<file path="config.mk">
export PLATFORM = ihp-sg13g2
export DESIGN_NAME = ras_ctrl_flat
export DESIGN_NICKNAME = d
export VERILOG_FILES = /design/src/rtl/ras_ctrl_if.sv /design/src/rtl/ras_ctrl.sv /design/src/flat_wrapper.sv
export SDC_FILE = /design/constraint.sdc
export NUM_CORES = 1
export LEC_CHECK = 0
export BUFFER_PORTS_ARGS = -buffer_cell sg13g2_buf_2
export CORE_UTILIZATION = 40
export DETAILED_ROUTE_END_ITERATION = 10
export HOLD_SLACK_MARGIN = 0.15
export SLEW_MARGIN = 20
export SYNTH_ARGS = -nofsm -noshare
export SYNTH_HDL_FRONTEND = slang
export SYNTH_SLANG_ARGS = --single-unit
</file>
<file path="constraint.sdc">
create_clock -name clk -period 1.6 [get_ports clk]
set_input_delay 0.24 -clock clk [delete_from_list [all_inputs] [get_ports clk]]
set_output_delay 0.24 -clock clk [all_outputs]
set_load 0.02 [all_outputs]
</file>
<file path="src/rtl/ras_ctrl_if.sv">
// Bundle between the fetch stage, the resolve/retire logic, the return address stack and ras_ctrl.
// master = the controller itself; slave = everything around it (fetch, resolve, RAS).
`timescale 1ns/1ps
interface ras_ctrl_if;
  logic        f_valid;
  logic [31:0] f_instr;
  logic [31:0] f_pc;
  logic        f_ready;
  logic        f_has_entry;
  logic        pred_valid;
  logic [31:0] pred_target;
  logic        retire;
  logic        flush;
  logic        ras_push;
  logic        ras_pop;
  logic [31:0] ras_addr_in;
  logic [31:0] ras_addr_out;
  logic        ras_empty;

  modport master (
    input  f_valid, f_instr, f_pc, retire, flush, ras_addr_out, ras_empty,
    output f_ready, f_has_entry, pred_valid, pred_target, ras_push, ras_pop, ras_addr_in
  );

  modport slave (
    output f_valid, f_instr, f_pc, retire, flush, ras_addr_out, ras_empty,
    input  f_ready, f_has_entry, pred_valid, pred_target, ras_push, ras_pop, ras_addr_in
  );
endinterface

</file>
<file path="src/rtl/ras_ctrl.sv">
// Fetch-side return address stack controller: classifies JAL/JALR, issues speculative RAS
// push/pop, logs each op in an in-flight FIFO and unwinds it youngest-first after a flush.
`timescale 1ns/1ps
module ras_ctrl #(
    parameter int INFLIGHT = 8
) (
    input logic    clk,
    input logic    rst,
    ras_ctrl_if.master bus
);
    localparam int PW = $clog2(INFLIGHT);
    localparam logic [PW:0] PTR_ONE = (PW+1)'(1);
    localparam logic [PW:0] CAP     = (PW+1)'(INFLIGHT);
    localparam logic [6:0]  OPC_JAL  = 7'b1101111;
    localparam logic [6:0]  OPC_JALR = 7'b1100111;

    typedef enum logic {S_IDLE, S_UNDO} state_e;
    typedef enum logic [1:0] {OP_NONE, OP_PUSH, OP_POP, OP_POPPUSH} op_e;

    state_e      state_q, state_d;
    logic [PW:0] head_q, head_d, tail_q, tail_d;
    logic [PW:0] count, undo_ptr;
    logic        full;

    op_e         op_mem    [INFLIGHT];
    logic [31:0] saved_mem [INFLIGHT];
    logic        wr_en;

    logic [6:0]  opcode;
    logic [4:0]  rd, rs1;
    logic        rd_link, rs1_link;
    op_e         raw_op, fetch_op, undo_op;
    logic [31:0] undo_saved;

    logic        f_ready, f_has_entry, pred_valid, ras_push, ras_pop, accept;
    logic [31:0] pred_target, ras_addr_in;
    logic        unused_instr_bits;

    assign count    = tail_q - head_q;
    assign full     = (count == CAP);
    assign undo_ptr = tail_q - PTR_ONE;

    assign opcode   = bus.f_instr[6:0];
    assign rd       = bus.f_instr[11:7];
    assign rs1      = bus.f_instr[19:15];
    assign rd_link  = (rd == 5'd1) || (rd == 5'd5);
    assign rs1_link = (rs1 == 5'd1) || (rs1 == 5'd5);
    assign unused_instr_bits = ^{bus.f_instr[31:20], bus.f_instr[14:12]};

    assign undo_op    = op_mem[undo_ptr[PW-1:0]];
    assign undo_saved = saved_mem[undo_ptr[PW-1:0]];

    // Link-register hint decode; an empty RAS cannot supply a return target, so pops degrade.
    always_comb begin
        raw_op = OP_NONE;
        if (opcode == OPC_JAL) begin
            if (rd_link) raw_op = OP_PUSH;
        end else if (opcode == OPC_JALR) begin
            if (rd_link && !rs1_link)      raw_op = OP_PUSH;
            else if (!rd_link && rs1_link) raw_op = OP_POP;
            else if (rd_link && rs1_link)  raw_op = (rd == rs1) ? OP_PUSH : OP_POPPUSH;
        end
        fetch_op = raw_op;
        if (bus.ras_empty) begin
            if (raw_op == OP_POP)          fetch_op = OP_NONE;
            else if (raw_op == OP_POPPUSH) fetch_op = OP_PUSH;
        end
    end

    always_comb begin
        // NOTE: every output of this block gets a default first so no path infers a latch.
        state_d     = state_q;
        head_d      = head_q;
        tail_d      = tail_q;
        wr_en       = 1'b0;
        accept      = 1'b0;
        f_ready     = 1'b0;
        f_has_entry = 1'b0;
        pred_valid  = 1'b0;
        pred_target = '0;
        ras_push    = 1'b0;
        ras_pop     = 1'b0;
        ras_addr_in = '0;
        case (state_q)
            S_IDLE: begin
                f_ready = !full && !bus.flush;
                accept  = bus.f_valid && f_ready && rst;
                if (accept && fetch_op != OP_NONE) begin
                    f_has_entry = 1'b1;
                    wr_en       = 1'b1;
                    tail_d      = tail_q + PTR_ONE;
                    ras_push    = (fetch_op == OP_PUSH) || (fetch_op == OP_POPPUSH);
                    ras_pop     = (fetch_op == OP_POP)  || (fetch_op == OP_POPPUSH);
                    ras_addr_in = ras_push ? bus.f_pc + 32'd4 : '0;
                    pred_valid  = ras_pop;
                    pred_target = ras_pop ? bus.ras_addr_out : '0;
                end
                if (bus.retire && count != '0) head_d = head_q + PTR_ONE;
                // The retire in the flush cycle is dequeued before deciding whether to unwind.
                if (bus.flush && (tail_q != head_d)) state_d = S_UNDO;
            end
            S_UNDO: begin
                case (undo_op)
                    OP_PUSH: ras_pop = 1'b1;
                    OP_POP: begin
                        ras_push    = 1'b1;
                        ras_addr_in = undo_saved;
                    end
                    OP_POPPUSH: begin
                        ras_push    = 1'b1;
                        ras_pop     = 1'b1;
                        ras_addr_in = undo_saved;
                    end
                    default: ;
                endcase
                tail_d = undo_ptr;
                if (count == PTR_ONE) state_d = S_IDLE;
            end
            default: state_d = S_IDLE;
        endcase
    end

    // NOTE: sequential state uses non-blocking assignments so all registers update together.
    always_ff @(posedge clk or negedge rst) begin
        if (!rst) begin
            state_q <= S_IDLE;
            head_q  <= '0;
            tail_q  <= '0;
        end else begin
            state_q <= state_d;
            head_q  <= head_d;
            tail_q  <= tail_d;
        end
    end

    // NOTE: the FIFO storage has no reset; head/tail define which slots are meaningful.
    always_ff @(posedge clk) begin
        if (wr_en) begin
            op_mem[tail_q[PW-1:0]]    <= fetch_op;
            saved_mem[tail_q[PW-1:0]] <= bus.ras_addr_out;
        end
    end

    assign bus.f_ready     = f_ready;
    assign bus.f_has_entry = f_has_entry;
    assign bus.pred_valid  = pred_valid;
    assign bus.pred_target = pred_target;
    assign bus.ras_push    = ras_push;
    assign bus.ras_pop     = ras_pop;
    assign bus.ras_addr_in = ras_addr_in;

    // Retire is only meaningful while idle with something outstanding.
    a_retire_legal: assert property (@(posedge clk) disable iff (!rst)
        bus.retire |-> (state_q == S_IDLE && count != '0));
endmodule
</file>
<file path="src/flat_wrapper.sv">
// flat-port wrapper written by rule: the top's interface ports become plain ports
module ras_ctrl_flat 
#(
    parameter int INFLIGHT = 8
)
  (clk, rst, bus_f_valid, bus_f_instr, bus_f_pc, bus_retire, bus_flush, bus_ras_addr_out, bus_ras_empty, bus_f_ready, bus_f_has_entry, bus_pred_valid, bus_pred_target, bus_ras_push, bus_ras_pop, bus_ras_addr_in);
  ras_ctrl_if bus_i ();
  input logic clk;
  input logic rst;
  input wire logic [$bits(bus_i.f_valid)-1:0] bus_f_valid;
  input wire logic [$bits(bus_i.f_instr)-1:0] bus_f_instr;
  input wire logic [$bits(bus_i.f_pc)-1:0] bus_f_pc;
  input wire logic [$bits(bus_i.retire)-1:0] bus_retire;
  input wire logic [$bits(bus_i.flush)-1:0] bus_flush;
  input wire logic [$bits(bus_i.ras_addr_out)-1:0] bus_ras_addr_out;
  input wire logic [$bits(bus_i.ras_empty)-1:0] bus_ras_empty;
  output wire logic [$bits(bus_i.f_ready)-1:0] bus_f_ready;
  output wire logic [$bits(bus_i.f_has_entry)-1:0] bus_f_has_entry;
  output wire logic [$bits(bus_i.pred_valid)-1:0] bus_pred_valid;
  output wire logic [$bits(bus_i.pred_target)-1:0] bus_pred_target;
  output wire logic [$bits(bus_i.ras_push)-1:0] bus_ras_push;
  output wire logic [$bits(bus_i.ras_pop)-1:0] bus_ras_pop;
  output wire logic [$bits(bus_i.ras_addr_in)-1:0] bus_ras_addr_in;
  assign bus_i.f_valid = bus_f_valid;
  assign bus_i.f_instr = bus_f_instr;
  assign bus_i.f_pc = bus_f_pc;
  assign bus_i.retire = bus_retire;
  assign bus_i.flush = bus_flush;
  assign bus_i.ras_addr_out = bus_ras_addr_out;
  assign bus_i.ras_empty = bus_ras_empty;
  assign bus_f_ready = bus_i.f_ready;
  assign bus_f_has_entry = bus_i.f_has_entry;
  assign bus_pred_valid = bus_i.pred_valid;
  assign bus_pred_target = bus_i.pred_target;
  assign bus_ras_push = bus_i.ras_push;
  assign bus_ras_pop = bus_i.ras_pop;
  assign bus_ras_addr_in = bus_i.ras_addr_in;
  ras_ctrl #(.INFLIGHT(INFLIGHT)) u_core (.clk(clk), .rst(rst), .bus(bus_i));
endmodule
</file>
<file path="ihp-sg13g2_excerpts/config.mk">
# Excerpt of ihp-sg13g2/config.mk
# A value set with ?= is a default, which the design's own settings replace.
export DONT_USE_CELLS += \
sg13g2_lgcp_1 \
sg13g2_sighold \
sg13g2_slgcp_1 \
sg13g2_dfrbp_2
export IO_PLACER_V ?= Metal2
export IO_PLACER_H ?= Metal3
export CORE_MARGIN ?= 17.5
export PLACE_DENSITY ?= 0.65
export MIN_ROUTING_LAYER    ?= Metal2
export MAX_ROUTING_LAYER    ?= Metal5
</file>
<file path="ihp-sg13g2_excerpts/tech.lef">
# Excerpt of ihp-sg13g2/lef/sg13g2_tech.lef
LAYER Metal2
  TYPE ROUTING ;
  DIRECTION VERTICAL ;
  PITCH 0.48 ;
  WIDTH 0.20 ;
END Metal2
LAYER Metal3
  TYPE ROUTING ;
  DIRECTION HORIZONTAL ;
  PITCH 0.42 ;
  WIDTH 0.20 ;
END Metal3
LAYER Metal4
  TYPE ROUTING ;
  DIRECTION VERTICAL ;
  PITCH 0.48 ;
  WIDTH 0.20 ;
END Metal4
LAYER Metal5
  TYPE ROUTING ;
  DIRECTION HORIZONTAL ;
  PITCH 0.42 ;
  WIDTH 0.20 ;
END Metal5
# Excerpt of ihp-sg13g2/lef/sg13g2_stdcell.lef
SITE CoreSite
  CLASS CORE ;
  SIZE 0.48 BY 3.78 ;
END CoreSite
</file>
<file path="ihp-sg13g2_excerpts/setRC.tcl">
# Excerpt of ihp-sg13g2/setRC.tcl
# Resistance in kohm and capacitance in pF, per um of wire. Final timing uses extracted values instead.
set_layer_rc -layer Metal2 -resistance 2.53519E-03 -capacitance 1.69121E-04
set_layer_rc -layer Metal3 -resistance 1.54329E-03 -capacitance 1.82832E-04
set_layer_rc -layer Metal4 -resistance 6.31424E-04 -capacitance 1.66454E-04
set_layer_rc -layer Metal5 -resistance 6.84051E-04 -capacitance 8.57431E-05
set_wire_rc -signal -resistance 2.07259E-03 -capacitance 1.73072E-04
set_wire_rc -clock -resistance 2.48603E-03 -capacitance 1.44812E-04
</file>
<file path="ihp-sg13g2_excerpts/cells.lib">
/* Excerpt of the cell library that the flow read, with its values unchanged. Cells: for some kinds
   of gate, the type with the most total area after synthesis of the first run. Some cells of the
   worst setup path after layout of the first run are included. Some of that path's arcs have their
   delay table, in full. The other tables are samples, cut to their first index points. Everything
   else is left out. */
/* ihp-sg13g2/lib/sg13g2_stdcell_typ_1p20V_25C.lib */
library (sg13g2_stdcell_typ_1p20V_25C) {
  delay_model : table_lookup;
  capacitive_load_unit (1,pf);
  leakage_power_unit : "1pW";
  time_unit : "1ns";
  voltage_unit : "1V";
  input_threshold_pct_fall : 50;
  input_threshold_pct_rise : 50;
  nom_temperature : 25;
  nom_voltage : 1.2;
  output_threshold_pct_fall : 50;
  output_threshold_pct_rise : 50;
  slew_lower_threshold_pct_fall : 20;
  slew_lower_threshold_pct_rise : 20;
  slew_upper_threshold_pct_fall : 80;
  slew_upper_threshold_pct_rise : 80;
  operating_conditions (sg13g2_stdcell_typ_1p20V_25C) {
    process : 1;
    temperature : 25;
    voltage : 1.2;
  }
  power_lut_template (POWER_7x7ds1) {
    variable_1 : input_transition_time;
    variable_2 : total_output_net_capacitance;
  }
  lu_table_template (TIMING_DELAY_7x7ds1) {
    variable_1 : input_net_transition;
    variable_2 : total_output_net_capacitance;
  }
  power_lut_template (passive_POWER_7x1ds1) {
    variable_1 : input_transition_time;
  }
  cell (sg13g2_a21oi_2) {
    area : 14.5152;
    pin (Y) {
      direction : "output";
      function : "!((A1*A2)+B1)";
      max_capacitance : 0.6;
      timing () {
        related_pin : "A2";
        timing_sense : negative_unate;
        timing_type : combinational;
        cell_fall (TIMING_DELAY_7x7ds1) {
          index_1 ("0.0186, 0.0966, 0.174, 0.3294, 0.6408, 1.263, 2.5074");
          index_2 ("0.001, 0.0468, 0.078, 0.1296, 0.216, 0.36, 0.6");
          values ( \
            "0.0407251, 0.137925, 0.202065, 0.307787, 0.48467, 0.778815, 1.269", \
            "0.0687005, 0.175312, 0.239961, 0.345859, 0.522582, 0.817359, 1.30722", \
            "0.0866366, 0.20758, 0.274904, 0.381935, 0.558917, 0.853367, 1.34405", \
            "0.11129, 0.26087, 0.336004, 0.449969, 0.630277, 0.925324, 1.41572", \
            "0.144108, 0.344108, 0.436008, 0.566609, 0.763178, 1.06845, 1.56157", \
            "0.187736, 0.467709, 0.587161, 0.751876, 0.984449, 1.32542, 1.84446", \
            "0.247789, 0.635837, 0.80511, 1.02643, 1.32488, 1.7403, 2.3329" \
          );
        }
      }
    }
    pin (A1) {
      direction : "input";
      capacitance : 0.00581304;
    }
    pin (A2) {
      direction : "input";
      capacitance : 0.00608028;
    }
    pin (B1) {
      direction : "input";
      capacitance : 0.00564011;
    }
  }
  cell (sg13g2_buf_16) {
    area : 45.36;
    cell_leakage_power : 1385.39;
    pin (X) {
      direction : "output";
      function : "A";
      max_capacitance : 4.8;
    }
    pin (A) {
      direction : "input";
      capacitance : 0.0170499;
    }
  }
  cell (sg13g2_dfrbpq_1) {
    area : 48.9888;
    cell_leakage_power : 510.516;
    pin (Q) {
      direction : "output";
      function : "IQ";
      max_capacitance : 0.3;
    }
    pin (CLK) {
      direction : "input";
      capacitance : 0.00276968;
      internal_power () {
        rise_power (passive_POWER_7x1ds1) {
          index_1 ("0.0186, 0.0966, 0.174");
          values ( \
            "0.0110468, 0.0106605, 0.0106869" \
          );
        }
      }
    }
    pin (D) {
      direction : "input";
      capacitance : 0.00141962;
    }
    pin (RESET_B) {
      direction : "input";
      capacitance : 0.00508666;
    }
    ff (IQ,IQN) {
      clear : "RESET_B'";
      clocked_on : "CLK";
      next_state : "D";
    }
  }
  cell (sg13g2_dfrbpq_2) {
    area : 50.8032;
    pin (Q) {
      direction : "output";
      function : "IQ";
      max_capacitance : 0.6;
      timing () {
        related_pin : "CLK";
        timing_sense : non_unate;
        timing_type : rising_edge;
        cell_rise (TIMING_DELAY_7x7ds1) {
          index_1 ("0.0186, 0.0966, 0.174, 0.3294, 0.6408, 1.263, 2.5074");
          index_2 ("0.001, 0.0468, 0.078, 0.1296, 0.216, 0.36, 0.6");
          values ( \
            "0.167479, 0.239245, 0.282804, 0.354412, 0.474129, 0.673521, 1.006", \
            "0.205028, 0.276785, 0.320311, 0.392013, 0.511729, 0.711206, 1.04357", \
            "0.230715, 0.302456, 0.345941, 0.417511, 0.537241, 0.736556, 1.0695", \
            "0.269105, 0.340814, 0.384362, 0.455974, 0.575667, 0.774967, 1.10725", \
            "0.3243, 0.396061, 0.439583, 0.511148, 0.630938, 0.830225, 1.16242", \
            "0.400433, 0.47233, 0.515871, 0.587529, 0.707205, 0.906748, 1.23883", \
            "0.502744, 0.575123, 0.618683, 0.690349, 0.810033, 1.00941, 1.34157" \
          );
        }
      }
    }
    pin (CLK) {
      direction : "input";
      capacitance : 0.00277906;
    }
    pin (D) {
      direction : "input";
      capacitance : 0.00142328;
    }
    pin (RESET_B) {
      direction : "input";
      capacitance : 0.00513072;
    }
    ff (IQ,IQN) {
      clear : "RESET_B'";
      clocked_on : "CLK";
      next_state : "D";
    }
  }
  cell (sg13g2_mux2_1) {
    area : 18.144;
    cell_leakage_power : 246.339;
    pin (X) {
      direction : "output";
      function : "(!S*A0)+(S*A1)";
      max_capacitance : 0.3;
      internal_power () {
        related_pin : "S";
        rise_power (POWER_7x7ds1) {
          index_1 ("0.0186, 0.0966");
          index_2 ("0.001, 0.0234, 0.039");
          values ( \
            "0.00907677, 0.00945737, 0.00948487", \
            "0.00898543, 0.00934673, 0.00940513" \
          );
        }
      }
    }
    pin (A0) {
      direction : "input";
      capacitance : 0.00278055;
    }
    pin (A1) {
      direction : "input";
      capacitance : 0.00288461;
    }
    pin (S) {
      direction : "input";
      capacitance : 0.00505031;
    }
  }
  cell (sg13g2_o21ai_1) {
    area : 9.072;
    pin (Y) {
      direction : "output";
      function : "!((A1+A2)*B1)";
      max_capacitance : 0.3;
      timing () {
        related_pin : "A2";
        timing_sense : negative_unate;
        timing_type : combinational;
        cell_rise (TIMING_DELAY_7x7ds1) {
          index_1 ("0.0186, 0.0966, 0.174, 0.3294, 0.6408, 1.263, 2.5074");
          index_2 ("0.001, 0.0234, 0.039, 0.0648, 0.108, 0.18, 0.3");
          values ( \
            "0.0584838, 0.216364, 0.323736, 0.501108, 0.797254, 1.29094, 2.11355", \
            "0.0878974, 0.251992, 0.359716, 0.537206, 0.834034, 1.32767, 2.1505", \
            "0.108542, 0.286795, 0.394957, 0.572486, 0.869307, 1.3633, 2.186", \
            "0.138326, 0.351492, 0.466028, 0.646014, 0.942668, 1.43697, 2.25916", \
            "0.182284, 0.454787, 0.590403, 0.787454, 1.09313, 1.58775, 2.4096", \
            "0.246029, 0.602823, 0.773941, 1.01491, 1.36082, 1.8818, 2.7062", \
            "0.341258, 0.812032, 1.03885, 1.34698, 1.78162, 2.39048, 3.28783" \
          );
        }
      }
    }
    pin (A1) {
      direction : "input";
      capacitance : 0.00337155;
    }
    pin (A2) {
      direction : "input";
      capacitance : 0.0033406;
    }
    pin (B1) {
      direction : "input";
      capacitance : 0.00320963;
    }
  }
}
</file>
# == Use of the excerpt's cells after synthesis of the first run ==
# synth_cell_usage
cell_type,n,total_area_um2
dfrbpq_1,281,13765.9
mux2_1,306,5552.1
buf_16,25,1134.0
o21ai_1,31,281.2
a21oi_2,1,14.5
other types (30),410,5980.0
all cells,1054,26727.7

# == Slew, load and delay along the final worst setup path of the first run ==
# With extracted wires. A load is pins plus wire; the timer also models wire resistance, so a delay can differ from the table's value at that load.
# layout_launch
path_kind,reg2out
launch_clock_arrival_ns,0.3075
# layout_path_arcs
cell_type,arc,edge_in_out,wire_delay_in_ns,in_slew_ns,fanout,load_pF,arc_delay_ns
dfrbpq_2,CLK->Q,rise->rise,0.0000,0.0263,2,0.0076,0.1815
nor2b_2,B_N->Y,rise->rise,0.0001,0.0306,2,0.0122,0.1175
a21oi_2,A2->Y,rise->fall,0.0002,0.0710,3,0.0179,0.0977
buf_1,A->X,fall->fall,0.0003,0.0722,1,0.0066,0.0893
xor2_1,B->X,fall->fall,0.0001,0.0312,2,0.0069,0.1020
a221oi_1,A1->Y,fall->rise,0.0001,0.0688,2,0.0091,0.1979
nand3_1,B->Y,rise->fall,0.0001,0.1761,1,0.0090,0.1535
buf_8,A->X,fall->fall,0.0000,0.1187,7,0.1174,0.1468
buf_2,A->X,fall->fall,0.0048,0.0627,5,0.0419,0.1362
o21ai_1,A2->Y,fall->rise,0.0009,0.0773,1,0.0049,0.1090
buf_2,A->X,rise->rise,0.0000,0.0922,1,0.0354,0.1442
# layout_capture
arrival_time_ns,1.7910
required_ns,1.3600
slack_ns,-0.4310

==> reports/metrics.cfg, run 1 <==
[status]
run_status = finished, violations left
violations = setup timing

[floorplanning]
start_util_pct = 40.34
dieArea_sq_um = 86140
pin_count = 171
core_sq_um = 66250
rows = 68
die_w_um = 293.5
die_h_um = 293.5
nWellTaps = 0

[worst_setup_path]
crit_path_end_kind = output pin
cp-start-kind = flop
path_class = flop to output pin
worst-r2r-setup-slack_ns = -0.15
critPathMaxFanout = 7
arrival_ns = 1.79
r2r_cells = 11
required_ns = 1.36
r2r_start = u_core.head_q[0]
r2r_end = u_core.saved_mem[5][21]

[power_and_ir_drop]
p_sw_mw = 3.934
combPwrFrac_pct = 22.9
power_frac_seq_pct = 47.1
p_per_area_nw_per_um2 = 609.1
clkPwrFrac_pct = 30.0
switching_share_pct = 19.01
p_int_mw = 16.76
ir_drop_uv = 6887
cellLeakagePower_nw = 2288

[routing]
remaining_drc_errors = 0
metal2Wirelength_um = 27930
vias_per_cell = 5.619
route.metal4.wl_um = 367
vias = 9383
wl_metal3_um = 22510
drtIter0Drc = 368
wl_per_cell_um = 30.43
ant_nets = 0
first_pass_iters = 4
wirelength_um = 50810

[synthesis]
synth_cell_types = 35
synth_cells = 1054
synth.area.mux_share_pct = 30.47
synth-compound-area-share_pct = 1.900
synth_xor_area_share_pct = 2.390
synth-simple-area-share_pct = 6.388
seq_area_frac_synth_pct = 51.50
synth_comb_area_leader = multiplexers
ys_ff_latch = 281
yosysWarnings = 1
synth.avg_cell_area_sq_um = 25.36
syn-cell-area_sq_um = 26730

[sta]
whs_ns = 0.2412
setup_slack_ns = -0.4310
max_freq_mhz = 492.4
slew_violations = 0
fin_crit_sh_pct = 126.9
skew_ns = 0.01052
timing.final.crit_period_ns = 2.031
finalHoldViolCount = 0
slew_headroom_pct = 87.02
worstMarginPinSlew_ns = 0.3256
drv_fanout = 0
setup_viol = 339
rsz0062_at_grt = yes

[placed_design]
dpl.cell_count = 1609
dp_hpwl_um = 39140
port_buffers = 155
finalWeightedCongestion = 0.4904

[worst_hold_path]
holdCritStartpoint = bus_flush
hold_depth = 4
hold_path_end = u_core.tail_q[0]
hp-class = input port to flop

[grt]
grt_pass1_vias = 10350
grt_use_total_pct = 7.688
antenna_found_initial = 0
overflow = 0
grt_max_degree = 9
grt_pass1_wl_um = 77100

[cells_and_area]
syn2layout_area_growth_pct = 27.11
drive_gt1_share_pct = 20.60
n_fill_cell = 3519
final_cells = 1670
antenna_cells = 0
final_nets = 1768

[clock_network]
cts_max_level = 3
clock_latency_ns = 0.31
tritoncts = done
cts_max_path_buffers = 3
cts.sinks = 281
clockRootBuffer = buf_8
cts_buffers = 45
cts.clk_slew.worst_paths_ns = 0.03

[flow_run]
maxCapViolCount = 0

## worst max-delay path, cell delays in order (launching register included)
cell	delay, ns
dfrbpq_2	0.18
nor2b_2	0.12
a21oi_2	0.10
buf_1	0.09
xor2_1	0.10
a221oi_1	0.20
nand3_1	0.15
buf_8	0.15
buf_2	0.14
o21ai_1	0.11
buf_2	0.14
## power groups by stage
stage / registers [mW] / logic, mW / clock network (mW)
2_1_floorplan: 9.78 / 3.58 / 0
3_3_place_gp: 9.82 / 4.60 / 0
3_5_place_dp: 9.82 / 4.63 / 0
4_1_cts: 9.75 / 4.70 / 6.27
5_1_grt: 9.76 / 4.97 / 6.53
6_report: 9.75 / 4.73 / 6.21
## Yosys cell counts
cell type	instances	area share, %
o21ai_1	31	1.1
nor3_2	1	0.061
and3_2	1	0.048
xnor2_1	20	1.1
a21oi_2	1	0.054
or3_1	1	0.048
mux4_1	68	9.7
nand2_1	15	0.41
nor4_2	1	0.081
and3_1	7	0.33
buf_1	66	1.8
xor2_1	24	1.3
buf_2	9	0.31
inv_1	6	0.12
nor2b_2	2	0.095
a221oi_1	2	0.11
nor2b_1	11	0.37
mux2_1	306	21
buf_4	11	0.60
a21oi_1	6	0.20
nand3_1	49	1.7
buf_8	3	0.26
nor4_1	3	0.12
tiehi	1	0.027
buf_16	25	4.2
nand2b_1	3	0.10
and4_1	4	0.22
a22oi_1	6	0.24
nor2_2	1	0.041
dfrbpq_1	281	52
nor2_1	19	0.52
nor3_1	10	0.34
a21o_1	5	0.24
and2_1	44	1.5
nand4_1	11	0.45
## cell type report
cell class / count / area, sq um / area share (%)
inverters: 6 / 32.66 / 0.09613
flip-flops and latches: 281 / 13770 / 40.54
multi-input cells: 652 / 11030 / 32.46
clock buffers: 50 / 2072 / 6.099
tie cells: 272 / 1974 / 5.810
clock inverters: 1 / 5.443 / 0.01602
repair buffers: 408 / 5089 / 14.98
## how the worst max path moves through the flow
stage / endpoint / cells past startpoint / slack [ns] / startpoint
2_1_floorplan: bus_ras_addr_in[23] / 9 / -0.04 / u_core.head_q[0]
3_3_place_gp: bus_ras_addr_in[18] / 10 / -0.29 / bus_f_pc[9]
3_5_place_dp: bus_ras_addr_in[18] / 10 / -0.28 / bus_f_pc[5]
4_1_cts: bus_ras_addr_in[13] / 10 / -0.47 / u_core.head_q[1]
5_1_grt: bus_ras_addr_in[22] / 11 / -0.61 / u_core.head_q[1]
6_report: bus_ras_addr_in[20] / 10 / -0.43 / u_core.head_q[0]
## placed cells by master, fill, tap and decap left out, types with 14 or more instances in the layout
master,n
mux2_1,305
and2_1,33
xor2_1,24
buf_2,155
buf_16,54
mux4_1,68
xnor2_1,20
dfrbpq_1,277
buf_8,77
buf_1,139
nor2_1,18
nand2_1,14
o21ai_1,31
tiehi,272
nand3_1,49
buf_4,32
## cells by family (layout without fill, tap and decap cells)
group	Yosys count	in the layout
mux	374	374
flops	281	281
simple gates	183	183
buf+inv	120	465
compound gates	51	51
xor+xnor	44	44
other cells	1	272
## state kept, by name, summed over array words and instances, names as in the netlist
name and cells:
u_core.saved_mem 256, u_core.op_mem 16, u_core.head_q 4, u_core.tail_q 4, u_core.state_q 1
## metal layers
metal | global-route usage, % | up-vias | share of wire (%)
Metal5 | 0 | - | 0
Metal4 | 0.04473 | 0 | 0.72
Metal3 | 12.52 | 70 | 44
Metal2 | 18.76 | 4241 | 55
Metal1 | - | 5072 | -
## metrics by stage
step / util, % / total power, mW / worst slack [ns] / TNS [ns] / instance area, sq um
3_3_place_gp: 46.67 / 14.42 / -0.2855 / -67.78 / 30920
3_5_place_dp: 46.67 / 14.45 / -0.2803 / -68.21 / 30920
2_1_floorplan: - / 13.36 / -0.03502 / -0.4944 / 28730
5_1_grt: 51.28 / 21.25 / -0.6061 / -103.57 / 33970
6_report: 51.28 / 20.69 / -0.4310 / -54.51 / 33970
4_1_cts: 50.85 / 20.72 / -0.4694 / -51.98 / 33690
## what timing repair did
action / 4_1_cts / 5_1_grt
endpoints found under the setup margin: 341 / 341
hold buffers: 1 / 0
pin swaps: 33 / 15
setup buffers: 7 / 6
endpoints found under the hold margin: 1 / 0
gates resized for setup: 55 / 24
(Power assumes the default switching activity.)
==> run 2, diff against run 1 <==
- ABC_AREA: unset -> 1
- REMOVE_ABC_BUFFERS: unset -> 1
==> reports/metrics.cfg, run 2 <==
[synthesis]
synth_cell_types = 24
synth_cells = 1516
synth-simple-area-share_pct = 18.98
yosysTopAreaCellShare_pct = 57.03
ys_ff_latch = 281
synth.avg_cell_area_sq_um = 15.92
seq_area_frac_synth_pct = 57.03
synth-compound-area-share_pct = 17.52
syn-cell-area_sq_um = 24140
yosys-top-cells-area = dfrbpq_1 (57%), o21ai_1 (12%), nand2_1 (12%), a22oi_1 (4.7%), buf_1 (3.4%)
yosysTopAreaCell = dfrbpq_1
synth_comb_area_leader = simple AND/OR/NAND/NOR gates
synth.most_common_cell = nand2_1
ys.flop_type = dfrbpq_1
synth_xor_area_share_pct = 1.323
synth_common_cells = nand2_1 (388), o21ai_1 (316), dfrbpq_1 (281), buf_1 (114), a22oi_1 (104)
synth.area.mux_share_pct = 0
yosysWarnings = 1

[status]
violations = setup timing
run_status = finished, violations left

[clock_network]
clock_latency_ns = 0.31
cts_max_path_buffers = 3
cts.clk_slew.worst_paths_ns = 0.03
cts_buffers = 45
clockRootBuffer = buf_8
cts_max_level = 3
tritoncts = done
cts.sinks = 281

[floorplanning]
start_util_pct = 40.68
core_sq_um = 59340
die_w_um = 280.7
pin_count = 171
nWellTaps = 0
dieArea_sq_um = 78770
rows = 64
die_h_um = 280.7

[worst_hold_path]
hp-class = input port to async pin

[placed_design]
finalWeightedCongestion = 0.5190
dp_hpwl_um = 45000
port_buffers = 155

[sta]
whs_ns = 0.1762
finalHoldViolCount = 0
setup_viol = 342
timing.final.crit_period_ns = 2.531
slew_headroom_pct = 89.43
skew_ns = 0.01217
totalNegativeSetupSlack_ns = -147.46
rsz0062_at_grt = yes
slew_violations = 0
fin_crit_sh_pct = 158.2
max_freq_mhz = 395.1
setup_slack_ns = -0.9308
worstMarginPinSlew_ns = 0.2650
drv_fanout = 0

[cells_and_area]
post-route-util_pct = 62.04
largest_reg_flops = 256
mostFrequentLayoutCell = o21ai_1
syn2layout_area_growth_pct = 52.49
drive_gt1_share_pct = 25.25
antenna_cells = 0
final_nets = 2355
final_cell_mix = o21ai_1 (316), nand2_1 (303), dfrbpq_1 (280)
n_fill_cell = 2904

[grt]
grt_use_total_pct = 9.771
grt_max_degree = 9
overflow = 0
antenna_found_initial = 0
grt_pass1_vias = 13020
grt_pass1_wl_um = 90140

[routing]
first_pass_iters = 5
remaining_drc_errors = 0
vias_per_cell = 5.742
drtIter0Drc = 755
ant_nets = 0
wl_per_cell_um = 27.51
vias = 12960
wirelength_um = 62090

[worst_setup_path]
path_class = input port to output pin
required_ns = 1.36
r2r_start = u_core.head_q[0]
critPathMaxFanout = 5
r2r_end = u_core.saved_mem[1][24]
worst-r2r-setup-slack_ns = -0.50
crit_path_end_kind = output pin
r2r_cells = 17
cp-start-kind = input port
arrival_ns = 2.29

[power_and_ir_drop]
ir_drop_uv = 18770
switching_share_pct = 25.06
combPwrFrac_pct = 25.6
power_frac_seq_pct = 45.3
cellLeakagePower_nw = 1728
p_sw_mw = 5.376
p_per_area_nw_per_um2 = 582.7
clkPwrFrac_pct = 29.2
p_int_mw = 16.07

[flow_run]
maxCapViolCount = 0

-- run 2: critical path: stages --
cell and delay [ns]:
buf_2 0.05, inv_1 0.06, nor3_2 0.14, buf_8 0.12, nand4_1 0.13, nor3_2 0.10
nand4_1 0.12, buf_4 0.12, nor3_2 0.08, nand4_1 0.12, buf_2 0.12, nor3_2 0.08
nand4_1 0.10, buf_2 0.10, nor3_2 0.16, buf_8 0.13, nand2_2 0.05, nand2_2 0.03
nand3_1 0.07, nand2_1 0.05, buf_2 0.10
-- run 2: how the worst max path moves through the flow --
stage	start	to	slack (ns)
floorplan	u_core.tail_q[0]	bus_ras_addr_in[0]	-3.12
global placement	bus_f_pc[2]	bus_ras_addr_in[31]	-0.91
detailed placement	bus_f_pc[3]	bus_ras_addr_in[31]	-1.04
CTS	bus_f_pc[2]	bus_ras_addr_in[31]	-1.01
global route	bus_f_pc[2]	bus_ras_addr_in[31]	-1.18
finish	bus_f_pc[4]	bus_ras_addr_in[31]	-0.93
-- run 2: cell type report --
cell class / instances / area [sq um] / share of cell area, %
inverter: 69 / 420.9 / 1.143
multi-input combinational: 1049 / 9627 / 26.15
clock inverter: 1 / 5.443 / 0.01479
sequential: 281 / 13770 / 37.40
timing repair buffer: 535 / 8945 / 24.30
tie: 272 / 1974 / 5.363
clock buffer: 50 / 2072 / 5.629
-- run 2: cell families (layout without fill, tap and decap cells) --
kind of cell,Yosys count,in the layout
simple gates,582,582
compound gates,445,445
flops,281,281
buf+inv,185,655
xor+xnor,22,22
other cells,1,272
-- run 2: timing repair --
action / CTS / global route
pin swaps: 27 / 31
hold buffers: 1 / 0
gates resized for setup: 124 / 304
setup endpoints to repair: 342 / 350
setup buffers: 94 / 40
endpoints found under the hold margin: 1 / 0
-- run 2: metal layers --
layer	up-vias	part of all wire [%]	wire length, um	global-route usage (%)
Metal1	6630	-	-	-
Metal5	-	0	0	0
Metal3	385	42	26260	15.73
Metal4	0	4.0	2455	0.2244
Metal2	5945	54	33370	23.92
-- run 2: power by group through the flow --
stage               Sequential, mW  Combinational, mW  Clock, mW
finish                        9.71               5.48       6.26
global route                  9.72               5.95       6.53
CTS                           9.71               5.44       6.29
detailed placement            9.78               4.97          0
global placement              9.78               4.93          0
floorplan                     9.80               2.09          0
-- run 2: metrics by stage --
stage                     setup slack (ns)  instance area, sq um  power [mW]  cells
after detailed placement            -1.038                 30350       14.75   2151
final                              -0.9308                 36810       21.45   2257
after floorplan                     -3.116                 25250       11.89   1671
after global routing                -1.180                 36810       22.20   2257
after CTS                           -1.010                 33820       21.43   2267
after global placement             -0.9061                 30350       14.71   2151
==> run 3, diff against run 2 <==
==> constraint.sdc (replaced) <==
create_clock -name clk -period 1.6 [get_ports clk]
set_input_delay 0.24 -clock clk [delete_from_list [all_inputs] [get_ports clk]]
set_output_delay 0.24 -clock clk [all_outputs]
set_load 0.05 [all_outputs]
==> reports/metrics.cfg, run 3 (synthesized netlist as in run 2, its figures left out) <==
[status]
run_status = finished, violations left
violations = setup timing

[worst_setup_path]
arrival_ns = 2.41
cp-start-kind = input port
cpPeakStageDelay_ns = 0.16
worst-r2r-setup-slack_ns = -0.47
r2r_end = u_core.saved_mem[5][23]
critPathMaxFanout = 2
crit_slowest_cell = nor3_2
cp_common_cell = buf_1
required_ns = 1.36
path_class = input port to output pin
r2r_cells = 19
crit_path_end_kind = output pin
r2r_start = u_core.head_q[0]

[cells_and_area]
final_cell_mix = o21ai_1 (316), dfrbpq_1 (280), tiehi (272)
syn2layout_area_growth_pct = 56.20
post-route-util_pct = 63.55
final_nets = 2370
largest_reg_flops = 256
drive_gt1_share_pct = 26.23
n_fill_cell = 2867
antenna_cells = 0
final_cells = 2272
mostFrequentLayoutCell = o21ai_1

[sta]
setup_slack_ns = -1.051
setup_viol = 342
timing.final.crit_period_ns = 2.651
rsz0062_at_grt = yes
drv_fanout = 0
fin_crit_sh_pct = 165.7
finalHoldViolCount = 0
max_freq_mhz = 377.2
slew_headroom_pct = 89.66
totalNegativeSetupSlack_ns = -144.40
worstMarginPinSlew_ns = 0.2592
skew_ns = 0.007662
whs_ns = 0.2850
slew_violations = 0

[floorplanning]
nWellTaps = 0
rows = 64
core_sq_um = 59340
die_h_um = 280.7
die_w_um = 280.7
dieArea_sq_um = 78770
pin_count = 171
start_util_pct = 40.68

[grt]
antenna_found_initial = 0
grt_max_degree = 9
grt_pass1_vias = 12940
overflow = 0
grt_use_total_pct = 9.865
grt_pass1_wl_um = 91160

[worst_hold_path]
hold_path_end = u_core.saved_mem[1][13]
hold_depth = 2
holdCritStartpoint = u_core.saved_mem[1][13]
hp-class = flop to flop

[power_and_ir_drop]
ir_drop_uv = 19820
p_per_area_nw_per_um2 = 572.2
cellLeakagePower_nw = 1693
finalPower_mw = 21.58

[routing]
wl_per_cell_um = 27.35
wl_metal3_um = 26300
remaining_drc_errors = 0
first_pass_iters = 4
ant_nets = 0
drtIter0Drc = 732
vias_per_cell = 5.718
route.metal4.wl_um = 2528
wirelength_um = 62140
metal2Wirelength_um = 33300
vias = 12990

[clock_network]
cts_max_path_buffers = 3
cts_max_level = 3
cts.clk_slew.worst_paths_ns = 0.02
clockRootBuffer = buf_8
tritoncts = done
cts_buffers = 45
clock_latency_ns = 0.31
cts.sinks = 281

[placed_design]
finalWeightedCongestion = 0.5193
dp_hpwl_um = 44770
port_buffers = 155
dpl.cell_count = 2148

[flow_run]
maxCapViolCount = 0

[run 3: cell types whose count changed in the layout (fill, tap and decap cells not counted), moves of 2 or more]
cell | previous run | this run
nand2_1 | 303 | 270
dlygate4sd3_1 | 1 | 3
buf_2 | 176 | 119
buf_1 | 168 | 192
nand2_2 | 88 | 121
inv_2 | 5 | 7
buf_4 | 17 | 40
buf_8 | 100 | 114
buf_16 | 123 | 132
[run 3: layout make-up]
type,instances,area [sq um],share of cell area (%)
inverter,69,419.1,1.111
clock buffer,50,2072,5.495
clock inverter,1,5.443,0.01443
tie,272,1974,5.235
multi-input combinational,1049,9763,25.89
sequential,281,13770,36.51
timing repair buffer,550,9707,25.74
[run 3: worst max-delay path by stage]
stage | startpoint | end | slack, ns
5_1_grt | bus_f_pc[3] | bus_ras_addr_in[5] | -1.23
2_1_floorplan | u_core.tail_q[0] | bus_ras_addr_in[0] | -3.22
6_report | bus_f_pc[3] | bus_ras_addr_in[5] | -1.05
3_5_place_dp | bus_f_pc[2] | bus_ras_addr_in[31] | -1.07
4_1_cts | bus_f_pc[2] | bus_ras_addr_in[31] | -1.0
3_3_place_gp | bus_f_pc[2] | bus_ras_addr_in[31] | -0.98
[run 3: critical path, delay by kind of cell]
kind,cells,cell delay (ns)
buffers and inverters,26,1.78
and+or+nand+nor,3,0.32
AOI/OAI and AO/OA,1,0.08
[run 3: layer usage]
layer | global-route usage, % | vias to the layer above | share of wire, %
Metal1 | - | 6660 | -
Metal5 | 0 | - | 0.016
Metal3 | 15.81 | 389 | 42
Metal2 | 24.17 | 5940 | 54
Metal4 | 0.2955 | 3 | 4.1
[run 3: power by group]
group,internal [mW],switching [mW]
Clock,4.12,2.14
Combinational,2.04,3.56
Sequential,9.67,0.0411
Total,15.8,5.75
[run 3: through the flow]
stage / instance area, sq um / setup WS, ns
2_1_floorplan: 25250 / -3.223
3_3_place_gp: 30060 / -0.9804
3_5_place_dp: 30060 / -1.071
4_1_cts: 34280 / -0.9999
5_1_grt: 37710 / -1.228
6_report: 37710 / -1.051
[run 3: what timing repair did]
action,CTS,global route
cloned,0,0
gates resized for setup,203,377
hold endpoints to repair,3,0
pin swaps,24,36
setup buffers,89,35
setup endpoints to repair,344,348
hold buffers,3,0
